**src/rtl/sec_buffer_arbiter.sv**
```systemverilog
// Range buffer with a two-requester round-robin write arbiter, a sequential
// flush engine and a one-cycle range lookup that can latch a sticky crash flag.
module sec_buffer_arbiter #(
  parameter int unsigned DEPTH = 8,
  parameter int unsigned AW    = 32
) (
  input  logic                         clk_i,
  input  logic                         rst_i,
  input  logic [1:0]                   req_valid_i,
  input  logic [2*AW-1:0]              req_base_i,
  input  logic [2*AW-1:0]              req_limit_i,
  output logic [1:0]                   req_ready_o,
  input  logic                         flush_i,
  input  logic                         lookup_valid_i,
  input  logic [AW-1:0]                lookup_addr_i,
  output logic                         lookup_valid_o,
  output logic                         lookup_hit_o,
  input  logic                         en_crash_i,
  output logic                         crash_o,
  output logic [$clog2(DEPTH):0]       count_o,
  output logic                         busy_o
);

  localparam int unsigned PW = $clog2(DEPTH);
  localparam int unsigned CW = PW + 1;

  typedef enum logic {
    ST_IDLE  = 1'b0,
    ST_FLUSH = 1'b1
  } state_e;

  state_e            state_q, state_d;
  logic [PW-1:0]     flush_idx_q, flush_idx_d;
  logic [PW-1:0]     wr_ptr_q;
  logic [CW-1:0]     count_q;
  logic              rr_favor_q;

  logic [DEPTH-1:0]  ent_valid_q;
  logic [AW-1:0]     ent_base_q  [DEPTH];
  logic [AW-1:0]     ent_limit_q [DEPTH];

  logic [1:0]        grant_c;
  logic              flush_accept_c;
  logic              hs_any_c;
  logic              wr_en_c;
  logic [AW-1:0]     wr_base_c;
  logic [AW-1:0]     wr_limit_c;
  logic              range_hit_c;
  logic              lookup_hit_c;

  // Next-state, grant and flush sequencing
  always_comb begin
    state_d        = state_q;
    flush_idx_d    = flush_idx_q;
    grant_c        = 2'b00;
    flush_accept_c = 1'b0;
    case (state_q)
      ST_IDLE: begin
        if (flush_i) begin
          flush_accept_c = 1'b1;
          state_d        = ST_FLUSH;
          flush_idx_d    = '0;
        end else if (req_valid_i == 2'b11) begin
          grant_c = rr_favor_q ? 2'b10 : 2'b01;
        end else begin
          grant_c = req_valid_i;
        end
      end
      ST_FLUSH: begin
        flush_idx_d = flush_idx_q + PW'(1);
        if (flush_idx_q == PW'(DEPTH - 1)) begin
          state_d = ST_IDLE;
        end
      end
      default: state_d = ST_IDLE;
    endcase
  end

  assign req_ready_o = grant_c;
  assign hs_any_c    = |(req_valid_i & grant_c);
  assign wr_base_c   = grant_c[1] ? req_base_i[AW +: AW]  : req_base_i[0 +: AW];
  assign wr_limit_c  = grant_c[1] ? req_limit_i[AW +: AW] : req_limit_i[0 +: AW];
  assign wr_en_c     = hs_any_c && (wr_base_c <= wr_limit_c);

  // Inclusive range match against entries as they stand this cycle
  always_comb begin
    range_hit_c = 1'b0;
    for (int i = 0; i < DEPTH; i++) begin
      if (ent_valid_q[i] && (ent_base_q[i] <= lookup_addr_i) &&
          (lookup_addr_i <= ent_limit_q[i])) begin
        range_hit_c = 1'b1;
      end
    end
  end

  assign lookup_hit_c = lookup_valid_i && (state_q == ST_IDLE) && !flush_i && range_hit_c;

  always_ff @(posedge clk_i) begin
    if (rst_i) begin
      state_q        <= ST_IDLE;
      flush_idx_q    <= '0;
      wr_ptr_q       <= '0;
      count_q        <= '0;
      rr_favor_q     <= 1'b0;
      lookup_valid_o <= 1'b0;
      lookup_hit_o   <= 1'b0;
      crash_o        <= 1'b0;
      busy_o         <= 1'b0;
    end else begin
      state_q        <= state_d;
      flush_idx_q    <= flush_idx_d;
      busy_o         <= (state_d == ST_FLUSH);
      lookup_valid_o <= lookup_valid_i;
      lookup_hit_o   <= lookup_hit_c;
      if (flush_accept_c) begin
        crash_o <= 1'b0;
      end else if (lookup_hit_c && en_crash_i) begin
        crash_o <= 1'b1;
      end
      if (flush_accept_c) begin
        wr_ptr_q <= '0;
        count_q  <= '0;
      end else if (wr_en_c) begin
        wr_ptr_q <= wr_ptr_q + PW'(1);
        if (count_q != CW'(DEPTH)) begin
          count_q <= count_q + CW'(1);
        end
      end
      // Rejected (inverted) ranges still complete the handshake and rotate priority
      if (hs_any_c) begin
        rr_favor_q <= ~grant_c[1];
      end
    end
  end

  // Valid bits: cleared one slot per cycle while flushing
  always_ff @(posedge clk_i) begin
    if (rst_i) begin
      ent_valid_q <= '0;
    end else if (state_q == ST_FLUSH) begin
      ent_valid_q[flush_idx_q] <= 1'b0;
    end else if (wr_en_c) begin
      ent_valid_q[wr_ptr_q] <= 1'b1;
    end
  end

  always_ff @(posedge clk_i) begin
    if (wr_en_c) begin
      ent_base_q[wr_ptr_q]  <= wr_base_c;
      ent_limit_q[wr_ptr_q] <= wr_limit_c;
    end
  end

  assign count_o = count_q;

endmodule

```
**config.mk**
```make
export PLATFORM = ihp-sg13g2
export DESIGN_NAME = sec_buffer_arbiter
export DESIGN_NICKNAME = d
export VERILOG_FILES = /design/src/rtl/sec_buffer_arbiter.sv
export SDC_FILE = /design/constraint.sdc
export NUM_CORES = 1
export LEC_CHECK = 0
export BUFFER_PORTS_ARGS = -buffer_cell sg13g2_buf_2
export CORE_ASPECT_RATIO = 0.6
export CORE_MARGIN = 25
export CORE_UTILIZATION = 54
export CTS_CLUSTER_DIAMETER = 50
export DETAILED_ROUTE_END_ITERATION = 10
export MAX_ROUTING_LAYER = Metal4
export PLACE_DENSITY = 0.75
export SLEW_MARGIN = 20
export SYNTH_ARGS = -nofsm -noshare
export SYNTH_HDL_FRONTEND = slang
export SYNTH_SLANG_ARGS = --single-unit
```
**constraint.sdc**
```tcl
create_clock -name clk_i -period 2.4 [get_ports clk_i]
set_input_delay 0.12 -clock clk_i [delete_from_list [all_inputs] [get_ports clk_i]]
set_output_delay 0.12 -clock clk_i [all_outputs]
set_load 0.02 [all_outputs]
```
Word-level counts from Yosys, hierarchy flattened
Memories as Yosys holds them, arrays and structs flattened.
Index checks and enable logic that the tools add are counted.
{"block": "word_totals", "reg_bits": 23, "n_memories": 2, "mem_bits_rw": 512}
{"block": "classes", "n_bitwise": 6, "n_addsub": 3, "n_mux": 28, "n_lt_le_gt_ge": 21, "n_eq_ne": 4, "reduce_logical": 28}
{"memory": "ent_base_q", "words": 8, "word_bits": 32, "rd": 8, "rd_ports_with_merged_regs": 0, "wr": 1, "line_no": "39", "text": "logic [AW-1:0] ent_base_q [DEPTH];"}
{"memory": "ent_limit_q", "words": 8, "word_bits": 32, "rd": 8, "rd_ports_with_merged_regs": 0, "wr": 1, "line_no": "40", "text": "logic [AW-1:0] ent_limit_q [DEPTH];"}
{"cell": "32-bit less-or-equal comparator", "count": 17}
{"cell": "32-bit two-way mux", "count": 2}
{"cell": "1-bit logical AND", "count": 23}
{"cell": "8-bit two-way mux", "count": 2}
{"cell": "1-bit two-way mux", "count": 15}
{"cell": "8-bit bitwise AND", "count": 1}
{"cell": "3-bit by 4-bit less-than comparator with 1-bit output (second input constant)", "count": 2}
{"cell": "2-bit two-way mux", "count": 4}
{"cell": "8-bit inverter", "count": 1}
{"cell": "8-bit bitwise OR", "count": 1}
{"cell": "3-bit by 1-bit adder with 3-bit output (second input constant)", "count": 2}
{"cell": "1-bit demux with 3-bit select", "count": 2}
{"cell": "3-bit by 1-bit >= comparator with 1-bit output (second input constant)", "count": 2}
{"cell": "3-bit one-hot mux with 2 select lines", "count": 1}
{"cell": "4-bit by 1-bit adder with 4-bit output (second input constant)", "count": 1}
{"cell": "4-bit != test (second input constant)", "count": 1}
{"cell": "2-bit OR reduction", "count": 2}
{"cell": "3-bit equality test (second input constant)", "count": 1}
{"cell": "3-bit two-way mux", "count": 1}
{"cell": "2-bit bitwise AND", "count": 1}
{"cell": "2-bit equality test (second input constant)", "count": 1}
{"cell": "2-bit != test (second input constant)", "count": 1}
{"cell": "1-bit inverter", "count": 2}
{"cell": "1-bit one-hot mux with 2 select lines", "count": 1}
{"cell": "other kinds (3)", "count": 3}

Longest topological paths before layout
Gate-level depths: netlist (run 1).
{"block": "depth", "ltp_word": 13, "mapped_depth": 22, "ltp_nobuf": 12}

Worst setup path after synthesis (run 1)
No wires, ideal clock.
{"block": "synth_path", "kind": "reg-to-reg", "start": "register state_q", "end": "memory ent_base_q[7][21]", "required_time_ps": 2274, "n_path_buf": 9, "path_slack_ps": 141, "period_less_slack_ps": 2259, "arrival_time_ps": 2133, "setup_time_ps": 126, "stages_incl_launch_ff": 22, "path_cell_list": "dfrbpq_1 > buf_8 > nor2_2 > buf_8 > nand3b_1 > buf_8 > inv_8 > buf_16 > mux2_1 > a221oi_1 > o21ai_1 > a221oi_1 > nor3_1 > a221oi_1 > buf_8 > buf_8 > nor3_2 > buf_8 > buf_16 > buf_16 > nor2_2 > a21oi_2"}
{"block": "synth_between", "elab_chain_cells": 6, "elab_cells_between_ends": 9, "cone_classes": "order compare (1); mux (5); bitwise (1); reduce/logical (2)"}
{"element": "from (decl)", "line_no": "32", "text": "state_e state_q, state_d;"}
{"element": "from (signal assigned)", "line_no": "110", "text": "state_q <= state_d;"}
{"element": "2-bit two-way mux (*)", "line_no": "57", "text": "case (state_q)"}
{"element": "32-bit two-way mux (tied with other cells)", "line_no": "81", "text": "assign wr_base_c = grant_c[1] ? req_base_i[AW +: AW] : req_base_i[0 +: AW];"}
{"element": "32-bit less-or-equal comparator or 2-bit OR reduction (tied branches)", "line_no": "83, 80"}
{"element": "1-bit logical AND", "line_no": "83", "text": "assign wr_en_c = hs_any_c && (wr_base_c <= wr_limit_c);"}
{"element": "1-bit two-way mux", "line_no": "148", "text": "if (wr_en_c) begin"}
{"element": "1-bit two-way mux (not written as such)", "line_no": "149", "text": "ent_base_q[wr_ptr_q] <= wr_base_c;"}
{"element": "to (decl)", "line_no": "39"}
Every way passes the cells marked *; elsewhere a longest branch is shown, timed or not.

Worst setup path in the final report (run 1)
{"block": "layout_path", "start": "register state_q", "end": "memory ent_limit_q[6][16]"}
{"block": "layout_between", "elab_chain_cells": 6, "elab_cells_between_ends": 9, "cone_classes": "order compare (1); mux (5); bitwise (1); reduce/logical (2)"}
{"element": "2-bit two-way mux (*)", "line_no": "57"}
{"element": "32-bit two-way mux (tied with other cells)", "line_no": "81"}
{"element": "32-bit less-or-equal comparator or 2-bit OR reduction (tied branches)", "line_no": "83, 80"}
{"element": "1-bit logical AND", "line_no": "83"}
{"element": "1-bit two-way mux", "line_no": "148"}
{"element": "1-bit two-way mux (not written as such)", "line_no": "150", "text": "ent_limit_q[wr_ptr_q] <= wr_limit_c;"}
{"element": "to (decl)", "line_no": "40"}
Marks and branches as above.

==> results of run 1 <==
-- cell families after synthesis --
logic type	after synthesis	synth area share
xor gates and xnor gates	310	0.0679
other	1	0.000110
muxes	10	0.00277
and+or+nand+nor	1873	0.245
AOI/OAI and AO/OA	1165	0.178
buffers and inverters	714	0.110
DFF	535	0.396
-- power by group through the flow --
stage                     registers [mW]  logic [mW]  clock network, mW
after floorplan                     15.9        5.06                  0
after global placement              16.6        5.98                  0
after detailed placement            16.7        6.20                  0
after CTS                           16.7        6.44               9.25
after global routing                17.0        7.88               9.61
final                               16.9        7.35               9.33
-- area by class of cell --
| class | instances | area (µm²) |
|---|---|---|
| Antenna cell | 1 | 5.44 |
| Clock buffer | 104 | 4610 |
| Clock inverter | 21 | 147 |
| Fill cell | 5412 | 36300 |
| Inverter | 185 | 1020 |
| Multi-Input combinational cell | 3358 | 34500 |
| Sequential cell | 535 | 26200 |
| Tie cell | 535 | 3880 |
| Timing Repair Buffer | 982 | 14600 |
-- worst min-delay path: cells and delay by family --
| kind | cells | cell delay [ns] |
|---|---|---|
| AND/OR/NAND/NOR | 2 | 0.09 |
| AO/OA/AOI/OAI | 1 | 0.09 |
| buffers and inverters | 2 | 0.15 |
-- registers in the layout (all words and copies together), names as in the netlist, 3 cells and up --
signal       count
ent_limit_q    256
ent_valid_q      8
flush_idx_q      3
ent_base_q     256
wr_ptr_q         3
count_o          4
-- worst paths after layout --
check | start | endpoint | slack [ns]
setup reg to reg | state_q | ent_limit_q[6][16] | -0.30
hold / removal | req_valid_i[1] | rr_favor_q | 0.15
setup / recovery | state_q | ent_limit_q[6][16] | -0.30
hold reg to reg | ent_base_q[2][25] | ent_base_q[2][25] | 0.30
-- metrics by stage --
| step | TNS [ns] | hold slack (ns) | utilization | area (µm²) |
|---|---|---|---|---|
| floorplan | 0 | 0.218 | - | 70100 |
| CTS | -78.88 | 0.0779 | 0.665 | 80600 |
| detailed placement | -263.56 | 0.297 | 0.603 | 73100 |
| finish | -100.23 | 0.146 | 0.700 | 84900 |
| global placement | -248.35 | 0.283 | 0.603 | 73100 |
| global route | -162.21 | 0.104 | 0.700 | 84900 |
-- synth_stat cells, drive strengths merged (85+ instances only) --
cell type	instances	area, µm²
a21oi	693	6640
nor2	686	5090
dfrbpq	535	26200
buf	529	6290
nand2b	297	2690
o21ai	247	2240
nand2	214	1560
inv	185	1020
nor2b	171	1550
xor2	160	2320
xnor2	150	2180
a221oi	104	1510
nor4	94	1110
nand4	85	925
-- metal layers --
layer   vias to the layer above  track usage  wire (µm)
Metal1                    17500            -          -
Metal2                    17300        0.279      78900
Metal3                     1896        0.294     105000
Metal4                        0      0.00388      11500
Metal5                        -            -          0
-- repair_timing --
| item | 4_1_cts | 5_1_grt |
|---|---|---|
| pin swaps | 20 | 22 |
| hold buffers | 4 | 0 |
| setup buffers | 35 | 22 |
| endpoints found under the hold margin | 5 | 0 |
| cloned | 0 | 0 |
| setup endpoints to repair | 529 | 529 |
| resized for setup | 279 | 521 |
==> impl_metrics.tcl, run 1 <==
set metrics [dict create \
    layout_commonest_cell "tiehi" \
    cts_tree "done" \
    seq_power_share 0.503 \
    wl_per_cell_um 34.1 \
    finish.net_count 5857 \
    ctsRootBufferMaster "buf_16" \
    maxSlewViolCount 0 \
    hpwl_mm 148 \
    path_common_cell "buf_16" \
    grt_max_degree 17 \
    syn-instance-count 4608 \
    max_stage_delay_ns 0.23 \
    globalplace.congestion 0.733 \
    finalNonFillerCells 5721 \
    first_pass_iters 5 \
    dieArea_um2 161000 \
    drt-total-wl_mm 195 \
    placed_cells 5539 \
    ir_worst_vdd_uv 8600 \
    drcViolationCount 0 \
    internal_power_mw 24.8 \
    p_sw_frac 0.261 \
    final_cell_mix "tiehi, dfrbpq_1, a21oi_1, buf_1, nor2_1" \
    period_minus_slack_ns 2.70 \
    detail_route.vias_per_cell 6.41 \
    drv_fanout 1 \
    r2r_cells 19 \
    drive_gt1_frac 0.214 \
    hold_violations 0 \
    fin_crit_sh 1.13 \
    cts_buffers 93 \
    fp.dieW_um 502 \
    cp_data_required_time_ns 2.60 \
    tightest_slew_ns 1.04 \
    io-pin-count 177 \
    power.total_mw 33.5 \
    cp-end-kind "flip-flop" \
    clk_pin_slew_ns 0.03 \
    antenna_found_initial 1 \
    outcome "finished, violations left" \
    relSlewSlack 0.587 \
    power_switching_mw 8.77 \
    whs_path_depth 5 \
    rsz0062_at_grt "true" \
    violations "max-fanout violations, negative setup slack" \
    ys_warn_count 1 \
    hold_path.class "input port to flip-flop" \
    cp_max_fo 8 \
    h-tree-depth 4 \
    drtIter0Drc 3096 \
    finalSetupViolations 529 \
    grtUsageTotal 0.200 \
    nWellTaps 0 \
    vias 36700 \
    max_cap_violations 0 \
    clkSinkCount 535 \
    synth.avg_cell_area_um2 14.4 \
    p_comb_frac 0.219 \
    worstSetupPathDepth 19 \
    synth_flop_cell "dfrbpq_1" \
    ant_nets 0 \
    fin_skew_ns 0.00660 \
    yosysSeqAreaShare 0.396 \
    cp_top_family "buffers and inverters" \
    clkPwrFrac 0.278 \
    area_delta_synth_final_pct 28.2 \
    p_leak_nw 3050 \
    post-place-ws_ns -0.748 \
    synthesis.area_um2 66200 \
    cp_slowest_cell "a221oi_1" \
    overflow 0 \
    grt_pass1_vias 35300 \
    path_cells "nor2_2, nand3b_1, buf_8, buf_16, mux2_1, o21ai_1, a221oi_1, nand2_2, a221oi_1, a221oi_1, buf_8, buf_16, nor4_2, buf_4, buf_16, buf_16, buf_16, nor2_2, a21oi_1" \
    crit_arrival_ns 2.90 \
    core_um2 121000 \
    start_util 0.547 \
    io_buffers 176 \
    max_freq_mhz 370 \
    path_class "flip-flop to flip-flop" \
    fin_ws_ns -0.303 \
    insertion_delay_ns 0.33 \
    power.density_nw_per_um2 395 \
    grt_pass1_wl_mm 269 \
    crit_path_start_kind "flip-flop" \
    ys_types 40 \
    die_h_um 321 \
    worst-path-buf-inv 8 \
    cts_buffer_depth 3 \
    ys_seq_elements 535 \
    rows 71 \
]
Note: power is estimated with default switching activity, not from simulation.
==> inputs of run 2 (changes only) <==
Settings changed: CTS_BUF_LIST from default to sg13g2_buf_2, GPL_TIMING_DRIVEN from default to 0.
==> impl_metrics.tcl, run 2 (same netlist as run 1, synthesis figures left out) <==
set metrics [dict create \
    drtIter0Drc 5075 \
    cts_buffer_depth 3 \
    seq_power_share 0.580 \
    clkSinkCount 535 \
    grt_pass1_vias 37500 \
    io_buffers 128 \
    area_delta_synth_final_pct 28.6 \
    cts_buffers 97 \
    max_cap_violations 0 \
    rows 71 \
    first_pass_iters 6 \
    p_leak_nw 2990 \
    power_switching_mw 8.44 \
    drt-total-wl_mm 249 \
    finalHoldWorstSlack_ns 0.103 \
    vias 40200 \
    drcViolationCount 0 \
    tns_ns -500.70 \
    h-tree-depth 4 \
    grtUsageTotal 0.263 \
    cp_data_required_time_ns 2.93 \
    globalplace.congestion 0.754 \
    clk_pin_slew_ns 0.09 \
    hold_end "ent_base_q[4][1]" \
    hold_path.class "input port to flip-flop" \
    fin_crit_sh 1.50 \
    p_comb_frac 0.299 \
    dieArea_um2 161000 \
    grt_pass1_wl_mm 337 \
    fin_skew_ns 0.0396 \
    whs_path_depth 7 \
    overflow 0 \
    post-place-ws_ns -2.05 \
    fp.dieW_um 502 \
    max_freq_mhz 278 \
    insertion_delay_ns 0.68 \
    io-pin-count 177 \
    clkPwrFrac 0.121 \
    p_sw_frac 0.303 \
    detail_route.vias_per_cell 6.84 \
    r2r-start "state_q" \
    crit_arrival_ns 4.13 \
    wl_per_cell_um 42.4 \
    core_um2 121000 \
    crit_path_start_kind "input port" \
    power.density_nw_per_um2 327 \
    drive_gt1_frac 0.209 \
    placed_cells 5527 \
    final_cell_mix "tiehi, dfrbpq_1, buf_1, nor2_1, a21oi_1" \
    finalNonFillerCells 5876 \
    die_h_um 321 \
    r2r_cells 24 \
    finalSetupViolations 530 \
    placed_area_um2 73200 \
    fin_util 0.703 \
    violations "max-fanout violations, negative setup slack" \
    top_regs "ent_base_q (256), ent_limit_q (256), ent_valid_q (8)" \
    ir_worst_vdd_uv 10000 \
    ant_nets 0 \
    hold_violations 0 \
    fillCellCount 5536 \
    finish.net_count 6006 \
    maxSlewViolCount 0 \
    antenna_found_initial 2 \
    ctsRootBufferMaster "buf_2" \
    grt_max_degree 17 \
    layout_commonest_cell "tiehi" \
    start_util 0.547 \
    hpwl_mm 192 \
    cp-end-kind "flip-flop" \
    crit_path_start "lookup_addr_i[11]" \
    period_minus_slack_ns 3.60 \
    nWellTaps 0 \
    relSlewSlack 0.432 \
    path_class "input port to flip-flop" \
    fin_ws_ns -1.20 \
    reg2reg_to "ent_limit_q[7][29]" \
    design_area_um2 85200 \
    reg2reg_slack_ns -1.07 \
    drv_fanout 1 \
    cp_max_fo 8 \
    rsz0062_at_grt "true" \
    internal_power_mw 19.4 \
    tightest_slew_ns 1.42 \
    power.total_mw 27.8 \
    cts_tree "done" \
    outcome "finished, violations left" \
    hold_start "req_base_i[33]" \
]
==> run 2: cell type report <==
cell class	instances	area, µm²	area share
buffer	509	6770	0.0794
sequential	535	26200	0.308
tie	535	3880	0.0456
multi-input combinational	3358	34800	0.408
clock buffer	97	880	0.0103
antenna	2	10.9	0.000128
clock inverter	37	323	0.00379
timing repair buffer	618	11300	0.133
inverter	185	1020	0.0120
==> run 2: how the worst max path moves through the flow <==
stage / endpoint / slack, ns / cells past startpoint
after global routing: ent_limit_q[7][21] / -1.13 / 26
after detailed placement: ent_limit_q[7][18] / -2.05 / 23
after CTS: ent_base_q[7][18] / -0.93 / 23
final: lookup_hit_o / -1.20 / 15
after floorplan: ent_base_q[7][21] / 0.14 / 21
after global placement: lookup_hit_o / -1.24 / 13
==> run 2: metal layers <==
metal | wire (µm) | global-route usage | vias up | share of wire
Metal1 | - | - | 17800 | -
Metal2 | 91000 | 0.368 | 19300 | 0.37
Metal3 | 136000 | 0.384 | 3111 | 0.54
Metal4 | 22500 | 0.00719 | 0 | 0.090
Metal5 | 0 | - | - | 0
==> run 2: critical path: stages <==
cell and delay (ns):
buf_2 0.09, buf_1 0.29, buf_2 0.23, buf_1 0.29
buf_1 0.19, buf_1 0.30, a21oi_1 0.14, o21ai_1 0.12
a21oi_1 0.18, nor4_1 1.14, a221oi_1 0.37, or4_1 0.28
nand3b_1 0.12, or2_1 0.12, and3_1 0.12
==> run 2: what timing repair did <==
item	in CTS	in global routing
hold buffers	82	22
endpoints found under the hold margin	182	82
setup endpoints to repair	530	530
resized for setup	745	344
pin swaps	37	26
setup buffers	92	43
==> run 2: power by group through the flow <==
stage / combinational (mW) / clock, mW / sequential (mW)
detailed placement: 6.91 / 0 / 16.2
global placement: 6.53 / 0 / 16.2
CTS: 7.42 / 3.18 / 16.0
finish: 8.31 / 3.37 / 16.1
global route: 8.77 / 3.55 / 16.2
floorplan: 5.06 / 0 / 15.9
==> inputs of run 3 (changes only) <==
Settings changed: ABC_AREA from default to 1.
==> impl_metrics.tcl, run 3 <==
set metrics [dict create \
    ys_warn_count 1 \
    hpwl_mm 184 \
    cp_data_required_time_ns 2.89 \
    violations "max-fanout violations, negative setup slack" \
    max_cap_violations 0 \
    drcViolationCount 0 \
    power.density_nw_per_um2 277 \
    max_freq_mhz 287 \
    first_pass_iters 9 \
    fillCellCount 5099 \
    outcome "finished, violations left" \
    clk_pin_slew_ns 0.11 \
    cp_slowest_cell "dfrbpq_2" \
    wl_per_cell_um 39.7 \
    tightest_slew_ns 0.897 \
    post-place-ws_ns -3.45 \
    core_um2 115000 \
    path_class "flip-flop to flip-flop" \
    nWellTaps 0 \
    fin_ws_ns -1.09 \
    drtIter0Drc 5449 \
    hold_start "req_limit_i[56]" \
    grt_pass1_vias 36900 \
    cts_buffer_depth 3 \
    finish.net_count 6303 \
    hold_path.class "input port to flip-flop" \
    die_h_um 314 \
    relSlewSlack 0.642 \
    synth_area_leader_cell "dfrbpq_1" \
    fin_util 0.725 \
    hold_violations 0 \
    reg2reg_slack_ns -1.09 \
    detail_route.vias_per_cell 6.63 \
    finalSetupViolations 531 \
    yosysMostFrequentCell "nand2_1" \
    area_delta_synth_final_pct 32.3 \
    ctsRootBufferMaster "buf_2" \
    final_cell_mix "nand2_1, o21ai_1, inv_1, tiehi, dfrbpq_1" \
    max_stage_delay_ns 0.23 \
    io-pin-count 177 \
    ant_nets 0 \
    crit_path_start_kind "flip-flop" \
    yosysSeqAreaShare 0.416 \
    cts_buffers 92 \
    r2r-start "state_q" \
    grtUsageTotal 0.265 \
    io_buffers 146 \
    crit_arrival_ns 3.97 \
    synth_flop_cell "dfrbpq_1" \
    insertion_delay_ns 0.68 \
    maxSlewViolCount 0 \
    fin_crit_sh 1.45 \
    syn-instance-count 4716 \
    ys_seq_elements 535 \
    finalHoldWorstSlack_ns 0.0531 \
    h-tree-depth 4 \
    cp_max_fo 8 \
    antenna_found_initial 2 \
    rows 69 \
    overflow 0 \
    drt-total-wl_mm 245 \
    dieArea_um2 154000 \
    fin_skew_ns 0.0758 \
    grt_pass1_wl_mm 325 \
    top_regs "ent_base_q (256), ent_limit_q (256), ent_valid_q (8)" \
    grt_max_degree 17 \
    synth_common_cells "nand2_1, o21ai_1, inv_1" \
    tns_ns -497.59 \
    ir_worst_vdd_uv 29800 \
    drive_gt1_frac 0.173 \
    ys_types 38 \
    clkSinkCount 535 \
    synth_top_area_share 0.416 \
    start_util 0.548 \
    layout_commonest_cell "nand2_1" \
    drv_fanout 1 \
    p_leak_nw 2730 \
    path_common_cell "buf_16" \
    vias 40900 \
    synth.avg_cell_area_um2 13.3 \
    synthesis.area_um2 63000 \
    globalplace.congestion 0.747 \
    fp.dieW_um 491 \
    cts_tree "done" \
    rsz0062_at_grt "true" \
    period_minus_slack_ns 3.49 \
    cp-end-kind "flip-flop" \
    crit_path_start "state_q" \
    ys_top_cells_by_area "dfrbpq_1, nand2_1, o21ai_1, inv_1, nor2_1" \
]
-- run 3: changes by cell type after synthesis, sizes merged, moves of 102 or more --
cell,previous run,this run
nand2,214,1019
inv,185,695
a21oi,693,219
o21ai,247,716
buf,529,313
nand2b,297,104
nor2,686,496
xor2,160,5
xnor2,150,10
nor2b,171,60
a22oi,77,179
-- run 3: logic make-up after synthesis --
logic type,share of synthesized area
AO/OA/AOI/OAI,0.172
XOR/XNOR,0.00346
buffers and inverters,0.150
flip-flops,0.416
multiplexers,0.00115
other,0.000115
AND/OR/NAND/NOR,0.256
-- run 3: stage by stage --
step / power (mW) / instances / instance area, µm²
4_1_cts: 22.0 / 6120 / 80500
2_1_floorplan: 17.1 / 5250 / 66800
3_3_place_gp: 18.5 / 5396 / 68200
3_5_place_dp: 18.8 / 5647 / 70000
5_1_grt: 23.5 / 6169 / 83300
6_report: 23.0 / 6169 / 83300
-- run 3: repair_timing --
| item | CTS | global route |
|---|---|---|
| cloned | 0 | 0 |
| endpoints found under the setup margin | 529 | 534 |
| setup buffers | 230 | 71 |
| pin swaps | 64 | 65 |
| gates resized for setup | 733 | 247 |
| hold buffers | 128 | 27 |
| endpoints found under the hold margin | 305 | 60 |
-- run 3: report_power, final --
group	switching, mW	internal, mW
Clock	2.39	0.882
Combinational	3.60	2.16
Sequential	0.648	13.4
Total	6.63	16.4
-- run 3: final timing paths --
| kind | end | cells past startpoint |
|---|---|---|
| worst max register to register | ent_base_q[5][30] | 34 |
| worst min register to register | ent_limit_q[7][1] | 2 |
| worst min-delay path | ent_limit_q[2][24] | 5 |
| worst max-delay path | ent_base_q[5][30] | 34 |
-- run 3: final cells by class --
cell class / instances / area (µm²) / area share
tie: 535 / 3880 / 0.0466
sequential: 535 / 26200 / 0.315
antenna: 1 / 5.44 / 0.0000654
buffer: 299 / 6180 / 0.0742
clock buffer: 97 / 880 / 0.0106
multi-input combinational: 3172 / 28300 / 0.340
timing repair buffer: 806 / 13800 / 0.165
clock inverter: 29 / 229 / 0.00275
inverter: 695 / 3840 / 0.0461
-- run 3: critical path: cells and delay by family (launching register included) --
kind	cells	cell delay, ns
buffers and inverters	16	1.50
and+or+nand+nor	15	1.25
DFF	1	0.23
AOI/OAI and AO/OA	3	0.34
-- run 3: per-layer routing --
layer	global-route usage	wire length, µm
Metal2	0.389	90800
Metal3	0.363	124000
Metal4	0.0179	30000
Metal5	-	0
